===== src/rtl/ws2812_tx.sv =====
// WS2812 serial LED transmitter: pixels in over a valid/ready handshake, NRZ pulse train out on dout.
// Define WS2812_RGBW_EN for 32-bit GRBW pixels (W byte last); default build uses 24-bit GRB.
module ws2812_tx #(
   parameter int T0H    = 4,
   parameter int T1H    = 8,
   parameter int TBIT   = 13,
   parameter int TRESET = 800,
`ifdef WS2812_RGBW_EN
   localparam int PW    = 32
`else
   localparam int PW    = 24
`endif
) (
   input  logic          clk,
   input  logic          rst_n,
   input  logic [PW-1:0] px_data,
   input  logic          px_last,
   input  logic          px_valid,
   output logic          px_ready,
   output logic          dout,
   output logic          busy,
   output logic          underrun
);

   localparam int CW = $clog2(TRESET + 1);
   localparam int BW = $clog2(PW);

   localparam logic [1:0] S_IDLE  = 2'd0;
   localparam logic [1:0] S_HIGH  = 2'd1;
   localparam logic [1:0] S_LOW   = 2'd2;
   localparam logic [1:0] S_LATCH = 2'd3;

   if (!(0 < T0H && T0H < T1H && T1H < TBIT)) begin : g_bad_timing
      $error("ws2812_tx: need 0 < T0H < T1H < TBIT");
   end

   logic [1:0]    state_q, state_d;
   logic [CW-1:0] cnt_q, cnt_d;
   logic [PW-1:0] shreg_q, shreg_d;
   logic [BW-1:0] bitcnt_q, bitcnt_d;
   logic          last_q, last_d;
   logic          dout_q, dout_d;
   logic          ready_c, underrun_c;
   logic [CW-1:0] hi_lim, lo_lim;

   // HIGH and LOW lengths are picked from the bit currently at the MSB
   assign hi_lim = shreg_q[PW-1] ? CW'(T1H - 1) : CW'(T0H - 1);
   assign lo_lim = shreg_q[PW-1] ? CW'(TBIT - T1H - 1) : CW'(TBIT - T0H - 1);

   always_comb begin
      state_d    = state_q;
      cnt_d      = cnt_q;
      shreg_d    = shreg_q;
      bitcnt_d   = bitcnt_q;
      last_d     = last_q;
      ready_c    = 1'b0;
      underrun_c = 1'b0;
      case (state_q)
         S_IDLE: begin
            ready_c = 1'b1;
            if (px_valid) begin
               shreg_d  = px_data;
               last_d   = px_last;
               bitcnt_d = BW'(PW - 1);
               cnt_d    = '0;
               state_d  = S_HIGH;
            end
         end
         S_HIGH: begin
            if (cnt_q == hi_lim) begin
               cnt_d   = '0;
               state_d = S_LOW;
            end else begin
               cnt_d = cnt_q + 1'b1;
            end
         end
         S_LOW: begin
            if (cnt_q != lo_lim) begin
               cnt_d = cnt_q + 1'b1;
            end else begin
               cnt_d = '0;
               if (bitcnt_q != '0) begin
                  shreg_d  = {shreg_q[PW-2:0], 1'b0};
                  bitcnt_d = bitcnt_q - 1'b1;
                  state_d  = S_HIGH;
               end else if (last_q) begin
                  state_d = S_LATCH;
               end else begin
                  // final cycle of a non-last pixel: a successor must be taken now to avoid a gap
                  ready_c = 1'b1;
                  if (px_valid) begin
                     shreg_d  = px_data;
                     last_d   = px_last;
                     bitcnt_d = BW'(PW - 1);
                     state_d  = S_HIGH;
                  end else begin
                     underrun_c = 1'b1;
                     state_d    = S_LATCH;
                  end
               end
            end
         end
         default: begin
            if (cnt_q == CW'(TRESET - 1)) begin
               cnt_d   = '0;
               state_d = S_IDLE;
            end else begin
               cnt_d = cnt_q + 1'b1;
            end
         end
      endcase
   end

   assign dout_d = (state_d == S_HIGH);

   always_ff @(posedge clk or negedge rst_n) begin
      if (!rst_n) begin
         state_q  <= S_IDLE;
         cnt_q    <= '0;
         shreg_q  <= '0;
         bitcnt_q <= '0;
         last_q   <= 1'b0;
         dout_q   <= 1'b0;
      end else begin
         state_q  <= state_d;
         cnt_q    <= cnt_d;
         shreg_q  <= shreg_d;
         bitcnt_q <= bitcnt_d;
         last_q   <= last_d;
         dout_q   <= dout_d;
      end
   end

   assign px_ready = ready_c & rst_n;
   assign underrun = underrun_c & rst_n;
   assign dout     = dout_q;
   assign busy     = (state_q != S_IDLE);

endmodule

===== config.mk =====
export PLATFORM = ihp-sg13g2
export DESIGN_NAME = ws2812_tx
export DESIGN_NICKNAME = d
export VERILOG_FILES = /design/src/rtl/ws2812_tx.sv
export SDC_FILE = /design/constraint.sdc
export NUM_CORES = 1
export LEC_CHECK = 0
export BUFFER_PORTS_ARGS = -buffer_cell sg13g2_buf_2
export CAP_MARGIN = 40
export CORE_ASPECT_RATIO = 1.2
export CORE_MARGIN = 20
export CORE_UTILIZATION = 36
export DETAILED_ROUTE_END_ITERATION = 8
export GPL_TIMING_DRIVEN = 0
export PLACE_DENSITY = 0.66
export SLEW_MARGIN = 20
export SYNTH_ARGS = -nofsm -noshare
export SYNTH_HDL_FRONTEND = slang
export SYNTH_SLANG_ARGS = --single-unit

===== constraint.sdc =====
create_clock -name clk -period 2.54 [get_ports clk]
set_clock_uncertainty 0.2 [all_clocks]
set_input_delay 0.635 -clock clk [delete_from_list [all_inputs] [get_ports clk]]
set_output_delay 0.635 -clock clk [all_outputs]
set_load 0.05 [all_outputs]

===== ihp-sg13g2_excerpts/config.mk =====
# From ihp-sg13g2/config.mk (excerpt)
# The design's config.mk overrides what is set with ?=.
export DONT_USE_CELLS += \
sg13g2_lgcp_1 \
sg13g2_sighold \
sg13g2_slgcp_1 \
sg13g2_dfrbp_2
export IO_PLACER_V ?= Metal2
export IO_PLACER_H ?= Metal3
export MIN_ROUTING_LAYER    ?= Metal2
export MAX_ROUTING_LAYER    ?= Metal5

===== ihp-sg13g2_excerpts/tech.lef =====
# From ihp-sg13g2/lef/sg13g2_tech.lef (excerpt)
LAYER Metal2
  TYPE ROUTING ;
  DIRECTION VERTICAL ;
  PITCH 0.48 ;
  WIDTH 0.20 ;
END Metal2
LAYER Metal3
  TYPE ROUTING ;
  DIRECTION HORIZONTAL ;
  PITCH 0.42 ;
  WIDTH 0.20 ;
END Metal3
LAYER Metal4
  TYPE ROUTING ;
  DIRECTION VERTICAL ;
  PITCH 0.48 ;
  WIDTH 0.20 ;
END Metal4
LAYER Metal5
  TYPE ROUTING ;
  DIRECTION HORIZONTAL ;
  PITCH 0.42 ;
  WIDTH 0.20 ;
END Metal5
# From ihp-sg13g2/lef/sg13g2_stdcell.lef (excerpt)
SITE CoreSite
  CLASS CORE ;
  SIZE 0.48 BY 3.78 ;
END CoreSite

===== ihp-sg13g2_excerpts/setRC.tcl =====
# From ihp-sg13g2/setRC.tcl (excerpt)
# kohm/um and pF/um, for estimates until the routed wires are extracted.
set_layer_rc -layer Metal2 -resistance 2.53519E-03 -capacitance 1.69121E-04
set_layer_rc -layer Metal3 -resistance 1.54329E-03 -capacitance 1.82832E-04
set_layer_rc -layer Metal4 -resistance 6.31424E-04 -capacitance 1.66454E-04
set_layer_rc -layer Metal5 -resistance 6.84051E-04 -capacitance 8.57431E-05
set_wire_rc -signal -resistance 2.07259E-03 -capacitance 1.73072E-04
set_wire_rc -clock -resistance 2.48603E-03 -capacitance 1.44812E-04

===== ihp-sg13g2_excerpts/cells.lib =====
/* An excerpt, not the whole library; the values are those that the flow read. It holds, for a
   selection of cell families, the type with the most total area after synthesis. Some cells of the
   worst setup path after layout are included. Some of that path's arcs have their delay table, with
   only the index points near the path's slews and loads. Further tables are examples, with their
   first few index points only. Everything else is left out. */
/* ihp-sg13g2/lib/sg13g2_stdcell_typ_1p20V_25C.lib */
library (sg13g2_stdcell_typ_1p20V_25C) {
  delay_model : table_lookup;
  capacitive_load_unit (1,pf);
  leakage_power_unit : "1pW";
  time_unit : "1ns";
  voltage_unit : "1V";
  input_threshold_pct_fall : 50;
  input_threshold_pct_rise : 50;
  nom_temperature : 25;
  nom_voltage : 1.2;
  output_threshold_pct_fall : 50;
  output_threshold_pct_rise : 50;
  slew_lower_threshold_pct_fall : 20;
  slew_lower_threshold_pct_rise : 20;
  slew_upper_threshold_pct_fall : 80;
  slew_upper_threshold_pct_rise : 80;
  operating_conditions (sg13g2_stdcell_typ_1p20V_25C) {
    process : 1;
    temperature : 25;
    voltage : 1.2;
  }
  power_lut_template (POWER_7x7ds1) {
    variable_1 : input_transition_time;
    variable_2 : total_output_net_capacitance;
  }
  lu_table_template (TIMING_DELAY_7x7ds1) {
    variable_1 : input_net_transition;
    variable_2 : total_output_net_capacitance;
  }
  power_lut_template (passive_POWER_7x1ds1) {
    variable_1 : input_transition_time;
  }
  cell (sg13g2_a21o_1) {
    area : 12.7008;
    cell_leakage_power : 158.296;
    pin (X) {
      direction : "output";
      function : "((A1*A2)+B1)";
      max_capacitance : 0.3;
    }
    pin (A1) {
      direction : "input";
      capacitance : 0.00271758;
      rise_capacitance : 0.00270998;
      fall_capacitance : 0.00272519;
    }
    pin (A2) {
      direction : "input";
      capacitance : 0.00280734;
      rise_capacitance : 0.00285139;
      fall_capacitance : 0.00276328;
    }
    pin (B1) {
      direction : "input";
      capacitance : 0.00263163;
      rise_capacitance : 0.00269596;
      fall_capacitance : 0.00256731;
    }
  }
  cell (sg13g2_buf_1) {
    area : 7.2576;
    cell_leakage_power : 110.317;
    pin (X) {
      direction : "output";
      function : "A";
      max_capacitance : 0.3;
      timing () {
        related_pin : "A";
        timing_sense : positive_unate;
        timing_type : combinational;
        cell_rise (TIMING_DELAY_7x7ds1) {
          index_1 ("0.0186, 0.0966, 0.174, 0.3294");
          index_2 ("0.0234, 0.039, 0.0648");
          values ( \
            "0.115315, 0.158891, 0.230819", \
            "0.149228, 0.192875, 0.26469", \
            "0.170779, 0.214343, 0.286279", \
            "0.202704, 0.246186, 0.317797" \
          );
        }
      }
    }
    pin (A) {
      direction : "input";
      capacitance : 0.00226339;
      rise_capacitance : 0.00229273;
      fall_capacitance : 0.00223405;
    }
  }
  cell (sg13g2_buf_2) {
    area : 9.072;
    pin (X) {
      direction : "output";
      function : "A";
      max_capacitance : 0.6;
      timing () {
        related_pin : "A";
        timing_sense : positive_unate;
        timing_type : combinational;
        cell_rise (TIMING_DELAY_7x7ds1) {
          index_1 ("0.0186, 0.0966, 0.174");
          index_2 ("0.001, 0.0468, 0.078");
          values ( \
            "0.0560683, 0.126202, 0.169967", \
            "0.0935084, 0.164723, 0.20844", \
            "0.117733, 0.190429, 0.234213" \
          );
        }
      }
    }
    pin (A) {
      direction : "input";
      capacitance : 0.00261926;
      rise_capacitance : 0.002663;
      fall_capacitance : 0.00257552;
    }
  }
  cell (sg13g2_dfrbpq_1) {
    area : 48.9888;
    cell_leakage_power : 510.516;
    pin (Q) {
      direction : "output";
      function : "IQ";
      max_capacitance : 0.3;
    }
    pin (CLK) {
      direction : "input";
      capacitance : 0.00276968;
      rise_capacitance : 0.00296935;
      fall_capacitance : 0.00253673;
      internal_power () {
        rise_power (passive_POWER_7x1ds1) {
          index_1 ("0.0186, 0.0966, 0.174");
          values ( \
            "0.0110468, 0.0106605, 0.0106869" \
          );
        }
      }
    }
    pin (D) {
      direction : "input";
      capacitance : 0.00141962;
      rise_capacitance : 0.00140953;
      fall_capacitance : 0.00142972;
    }
    pin (RESET_B) {
      direction : "input";
      capacitance : 0.00508666;
      rise_capacitance : 0.00509659;
      fall_capacitance : 0.00507838;
    }
    ff (IQ,IQN) {
      clear : "RESET_B'";
      clocked_on : "CLK";
      next_state : "D";
    }
  }
  cell (sg13g2_inv_1) {
    area : 5.4432;
    pin (Y) {
      direction : "output";
      function : "!(A)";
      max_capacitance : 0.3;
      timing () {
        related_pin : "A";
        timing_sense : negative_unate;
        timing_type : combinational;
        cell_fall (TIMING_DELAY_7x7ds1) {
          index_1 ("0.174, 0.3294");
          index_2 ("0.001, 0.0234");
          values ( \
            "0.0504068, 0.151895", \
            "0.0639681, 0.20284" \
          );
        }
      }
    }
    pin (A) {
      direction : "input";
      capacitance : 0.00286745;
      rise_capacitance : 0.0029192;
      fall_capacitance : 0.00281571;
    }
  }
  cell (sg13g2_nand3_1) {
    area : 9.072;
    cell_leakage_power : 87.1848;
    pin (Y) {
      direction : "output";
      function : "!(A*B*C)";
      max_capacitance : 0.3;
      internal_power () {
        related_pin : "C";
        rise_power (POWER_7x7ds1) {
          index_1 ("0.0186, 0.0966");
          index_2 ("0.001, 0.0234, 0.039");
          values ( \
            "0.00232837, 0.00234017, 0.00230095", \
            "0.00211818, 0.00223454, 0.0022288" \
          );
        }
      }
    }
    pin (A) {
      direction : "input";
      capacitance : 0.00287977;
      rise_capacitance : 0.00291574;
      fall_capacitance : 0.0028438;
    }
    pin (B) {
      direction : "input";
      capacitance : 0.00300949;
      rise_capacitance : 0.00311491;
      fall_capacitance : 0.00290407;
    }
    pin (C) {
      direction : "input";
      capacitance : 0.00297917;
      rise_capacitance : 0.00310025;
      fall_capacitance : 0.00285809;
    }
  }
  cell (sg13g2_nor3_1) {
    area : 9.072;
    pin (Y) {
      direction : "output";
      function : "!(A+B+C)";
      max_capacitance : 0.3;
      timing () {
        related_pin : "B";
        timing_sense : negative_unate;
        timing_type : combinational;
        cell_rise (TIMING_DELAY_7x7ds1) {
          index_1 ("0.0186, 0.0966, 0.174");
          index_2 ("0.001, 0.0234");
          values ( \
            "0.0713288, 0.270165", \
            "0.0964829, 0.298894", \
            "0.112423, 0.325133" \
          );
        }
      }
    }
    pin (A) {
      direction : "input";
      capacitance : 0.00301098;
      rise_capacitance : 0.00297013;
      fall_capacitance : 0.00305182;
    }
    pin (B) {
      direction : "input";
      capacitance : 0.00302226;
      rise_capacitance : 0.00301265;
      fall_capacitance : 0.00303188;
    }
    pin (C) {
      direction : "input";
      capacitance : 0.00289876;
      rise_capacitance : 0.00297618;
      fall_capacitance : 0.00282134;
    }
  }
  cell (sg13g2_o21ai_1) {
    area : 9.072;
    cell_leakage_power : 126.64;
    pin (Y) {
      direction : "output";
      function : "!((A1+A2)*B1)";
      max_capacitance : 0.3;
    }
    pin (A1) {
      direction : "input";
      capacitance : 0.00337155;
      rise_capacitance : 0.00346418;
      fall_capacitance : 0.00327892;
    }
    pin (A2) {
      direction : "input";
      capacitance : 0.0033406;
      rise_capacitance : 0.00352754;
      fall_capacitance : 0.00315366;
    }
    pin (B1) {
      direction : "input";
      capacitance : 0.00320963;
      rise_capacitance : 0.00329962;
      fall_capacitance : 0.00311964;
    }
  }
}

# Cells and area after synthesis, for the excerpt's cell types
# synth_cells_by_type
cell,count,area_um2
dfrbpq_1,43,2106.5
nand3_1,55,499.0
a21o_1,29,368.3
o21ai_1,22,199.6
buf_1,14,101.6
nor3_1,9,81.6
buf_2,6,54.4
inv_1,9,49.0
other types (23),114,1205.7
all cells,301,4665.7

# Cell delays on the worst setup path of the routed design
# With extracted wires. A load is pins plus wire; the timer also models wire resistance, so a delay can differ from the table's value at that load.
# layout_path_start
path_kind,input-to-output
input_arrival_ns,0.6350
# layout_arcs
cell,arc,edges,wire_delay_in_ns,input_slew_ns,fanout,output_load_pF,arc_delay_ns
buf_2,A->X,rise->rise,0.0000,0.0001,2,0.0074,0.0569
buf_1,A->X,rise->rise,0.0001,0.0257,8,0.0539,0.2028
buf_1,A->X,rise->rise,0.0014,0.2239,8,0.0519,0.2598
inv_1,A->Y,rise->fall,0.0004,0.2165,2,0.0070,0.0841
nor3_1,B->Y,fall->rise,0.0000,0.0596,1,0.0038,0.1100
buf_2,A->X,rise->rise,0.0000,0.0987,1,0.0528,0.1733
# layout_path_end
arrival_ns,1.5247
t_required_ns,1.7050
setup_slack_ns,0.1803

==> reports/metrics.csv <==
metric;value;unit
required arrival time at the worst endpoint;1.70;ns
sum of routed wire segments on Metal2;5.17;mm
setup slack at placement;0.150;ns
Finished Layout Cells;376;
final cell area excluding filler cells;0.00534;mm2
max-fanout violation count;0;
level count of the clock H-tree;3;
final total negative setup slack;0;ns
maximum number of pins on one net before global-route repair;11;
worst hold slack across all endpoints;0.114;ns
initial antenna violation count;0;
post-synthesis instance area;0.00467;mm2
combined global-route utilization of all metal layers;0.0606;
fin crit share;0.929;
status;finished clean;
RePlAce Congestion;0.479;
CTS tree;built;
dpl cell area;0.00514;mm2
first-pass iteration count of the detailed router;4;
post-DR vias/cell;6.78;
arrival time at the worst endpoint;1.52;ns
maximum single-stage delay on the critical path;0.26;ns
TritonCTS Buffers;9;
time the worst path needs with I/O delays and setup;2.36;ns
Synthesized Nets;329;
cell area power density;222;mW/mm2
peak supply drop;0.00334;V
cell depth of the worst flop-to-flop path;7;
CORE AREA;0.0125;mm2
placed instance count;359;
Starting Density;0.372;
Ys Warns;1;
Peak Freq;0.424;GHz
Post-DP HPWL;7.78;mm
capture point of the worst reg-to-reg path;shreg_q[19]$_DFFE_PN0P_;
total via count after detailed routing;2548;
CP Class;primary input to primary output;
Final #Nets;401;
HP Class;flop to flop;
Die Height;165;um
proportion of layout cells with a drive suffix above 1;0.160;
Max FO, Critical Path;8;
tap cell count;0;
minimum setup slack in the final design;0.180;ns
gr ovfl total;0;
min-delay src;shreg_q[18]$_DFFE_PN0P_;
via count of the first global-routing pass;2566;
Ant. Diodes;0;
I/O Pins;32;
remaining antenna violation count;0;
Final Total Pwr;1.19;mW
relative area change from synthesis to final layout;14.4;%
port buffer count;30;
cell taking the most area after synthesis;sg13g2_dfrbpq_1;
Unique masters post-synth;31;
number of clock sinks;43;
fin util;0.426;
Clock Latency Late Sink;0.23;ns
post-synthesis register bit count;43;
DIE WIDTH;144;um
count of final max-slew check failures;0;
Endpoint, Worst Hold;shreg_q[18]$_DFFE_PN0P_;
transition time at the pin with the least slew margin;0.378;ns
die area;0.0237;mm2
mean cell area of the mapped netlist;15.5;um2
Metal4 Wirelength;478;um
Final Hold Fails;0;
critical path capture point type;primary output;
Min-Delay Path Depth;1;
ordered list of cells on the worst path;buf_2 -> buf_1 -> buf_1 -> inv_1 -> nor3_1 -> buf_2;
final wirelength;10.1;mm
Synth top area share;0.451;
startpoint of the worst-slack reg-to-reg timing path;cnt_q[6]$_DFFE_PN0P_;
R2R Setup Slk;0.81;ns
startpoint type of the worst setup path;primary input;
worst max-slew margin expressed relative to the limit;0.849;
wire length of the first global-routing pass;15.9;mm
maximum count of clock buffers along a single path;2;
number of setup violations in the final report;0;
Iter 0 DRT Violations;143;
Slowest cell on crit path;sg13g2_buf_1;
cell at the root of the clock tree;sg13g2_buf_4;
leakage power summed over all cells;471;nW
max-capacitance violation count;0;
clock-pin slew of the registers on the worst-case setup and hold paths;0.04;ns
Seq/Total Area, Yosys;0.451;
cell types occupying the most area after synthesis;sg13g2_dfrbpq_1 45%, sg13g2_nand3_1 11%, sg13g2_a21o_1 7.9%, sg13g2_a22oi_1 5.6%, sg13g2_o21ai_1 4.3%;
number of hold buffers added after CTS;0;
RSZ-0062 raised after global routing;no;
residual DRC count;0;
Std-Cell Rows;32;
Metal3 WL post-DR;4.44;mm
post-synthesis cell count;301;
routed len/inst;26.8;um
layout make-up:
cell class                      instances  area (um2)
Buffer                                 25         256
Clock buffer                            9         131
Clock inverter                          5        27.2
Fill cell                             804        7200
Inverter                                9        50.8
Multi-Input combinational cell        224        2260
Sequential cell                        43        2110
Timing Repair Buffer                   61         508
critical path: cells and delay by family:
kind | cells | cell delay (ns)
simple gates | 1 | 0.11
buf+inv | 5 | 0.77
per-layer routing:
metal / GRT usage / part of all wire / vias up
Metal5: 0 / 0 / -
Metal4: 0.00394 / 0.047 / 0
Metal3: 0.0914 / 0.44 / 72
Metal2: 0.154 / 0.51 / 1181
Metal1: - / - / 1295
state kept, by name, summed over array words and instances (netlist names):
| name | count |
|---|---|
| bitcnt_q | 5 |
| cnt_q | 10 |
| last_q | 1 |
| dout | 1 |
| shreg_q | 24 |
| state_q | 2 |
cells in the mapped netlist, drive strengths merged:
cell	instances
a21oi	18
nor2b	4
nand4	4
nand3b	2
inv	9
o21ai	22
a22oi	24
a21o	29
and2	3
xor2	1
or4	2
dfrbpq	43
nand3	55
nor3	12
or3	4
or2	4
nand2b	10
and4	1
nand2	11
and3	1
buf	25
nor2	9
xnor2	1
nor4	5
a221oi	2
cells by family after synthesis:
kind of cell,synth area share
xor gates and xnor gates,0.00622
DFF,0.451
AOI/OAI and AO/OA,0.220
buffers and inverters,0.0653
and+or+nand+nor,0.257
timing repair:
item | in CTS | in global routing
setup buffers | 0 | 2
gates cloned | 0 | 0
gates resized for setup | 2 | 4
pin swaps | 0 | 1
endpoints found under the setup margin | 2 | 3
endpoints found under the hold margin | 0 | 0
layout by cell type (no fill, tap or decap), drive strengths merged:
cell type / Yosys / final
and2: 3 / 3
nand4: 4 / 4
a21oi: 18 / 18
buf: 25 / 95
or4: 2 / 2
nand2b: 10 / 10
xnor2: 1 / 1
nand3b: 2 / 2
xor2: 1 / 1
nor4: 5 / 5
or2: 4 / 4
and3: 1 / 1
nor3: 12 / 12
o21ai: 22 / 22
nand2: 11 / 11
a221oi: 2 / 2
nand3: 55 / 55
nor2: 9 / 9
inv: 9 / 14
a21o: 29 / 29
and4: 1 / 1
or3: 4 / 4
nor2b: 4 / 4
dfrbpq: 43 / 43
a22oi: 24 / 24
power by group:
group | internal, mW | switching (mW) | total (mW)
Clock | 0.136 | 0.162 | 0.298
Sequential | 0.854 | 0 | 0.854
Combinational | 0.0141 | 0.0201 | 0.0342
how the worst max path moves through the flow:
stage / endpoint / start / slack, ns
floorplan: underrun / px_valid / 0.30
CTS: px_ready / state_q[1]$_DFF_PN0_ / 0.06
finish: underrun / rst_n / 0.18
detailed placement: underrun / rst_n / 0.15
global placement: underrun / rst_n / 0.17
global route: px_ready / state_q[1]$_DFF_PN0_ / 0.04
Note: power is estimated with default switching activity, not from simulation.
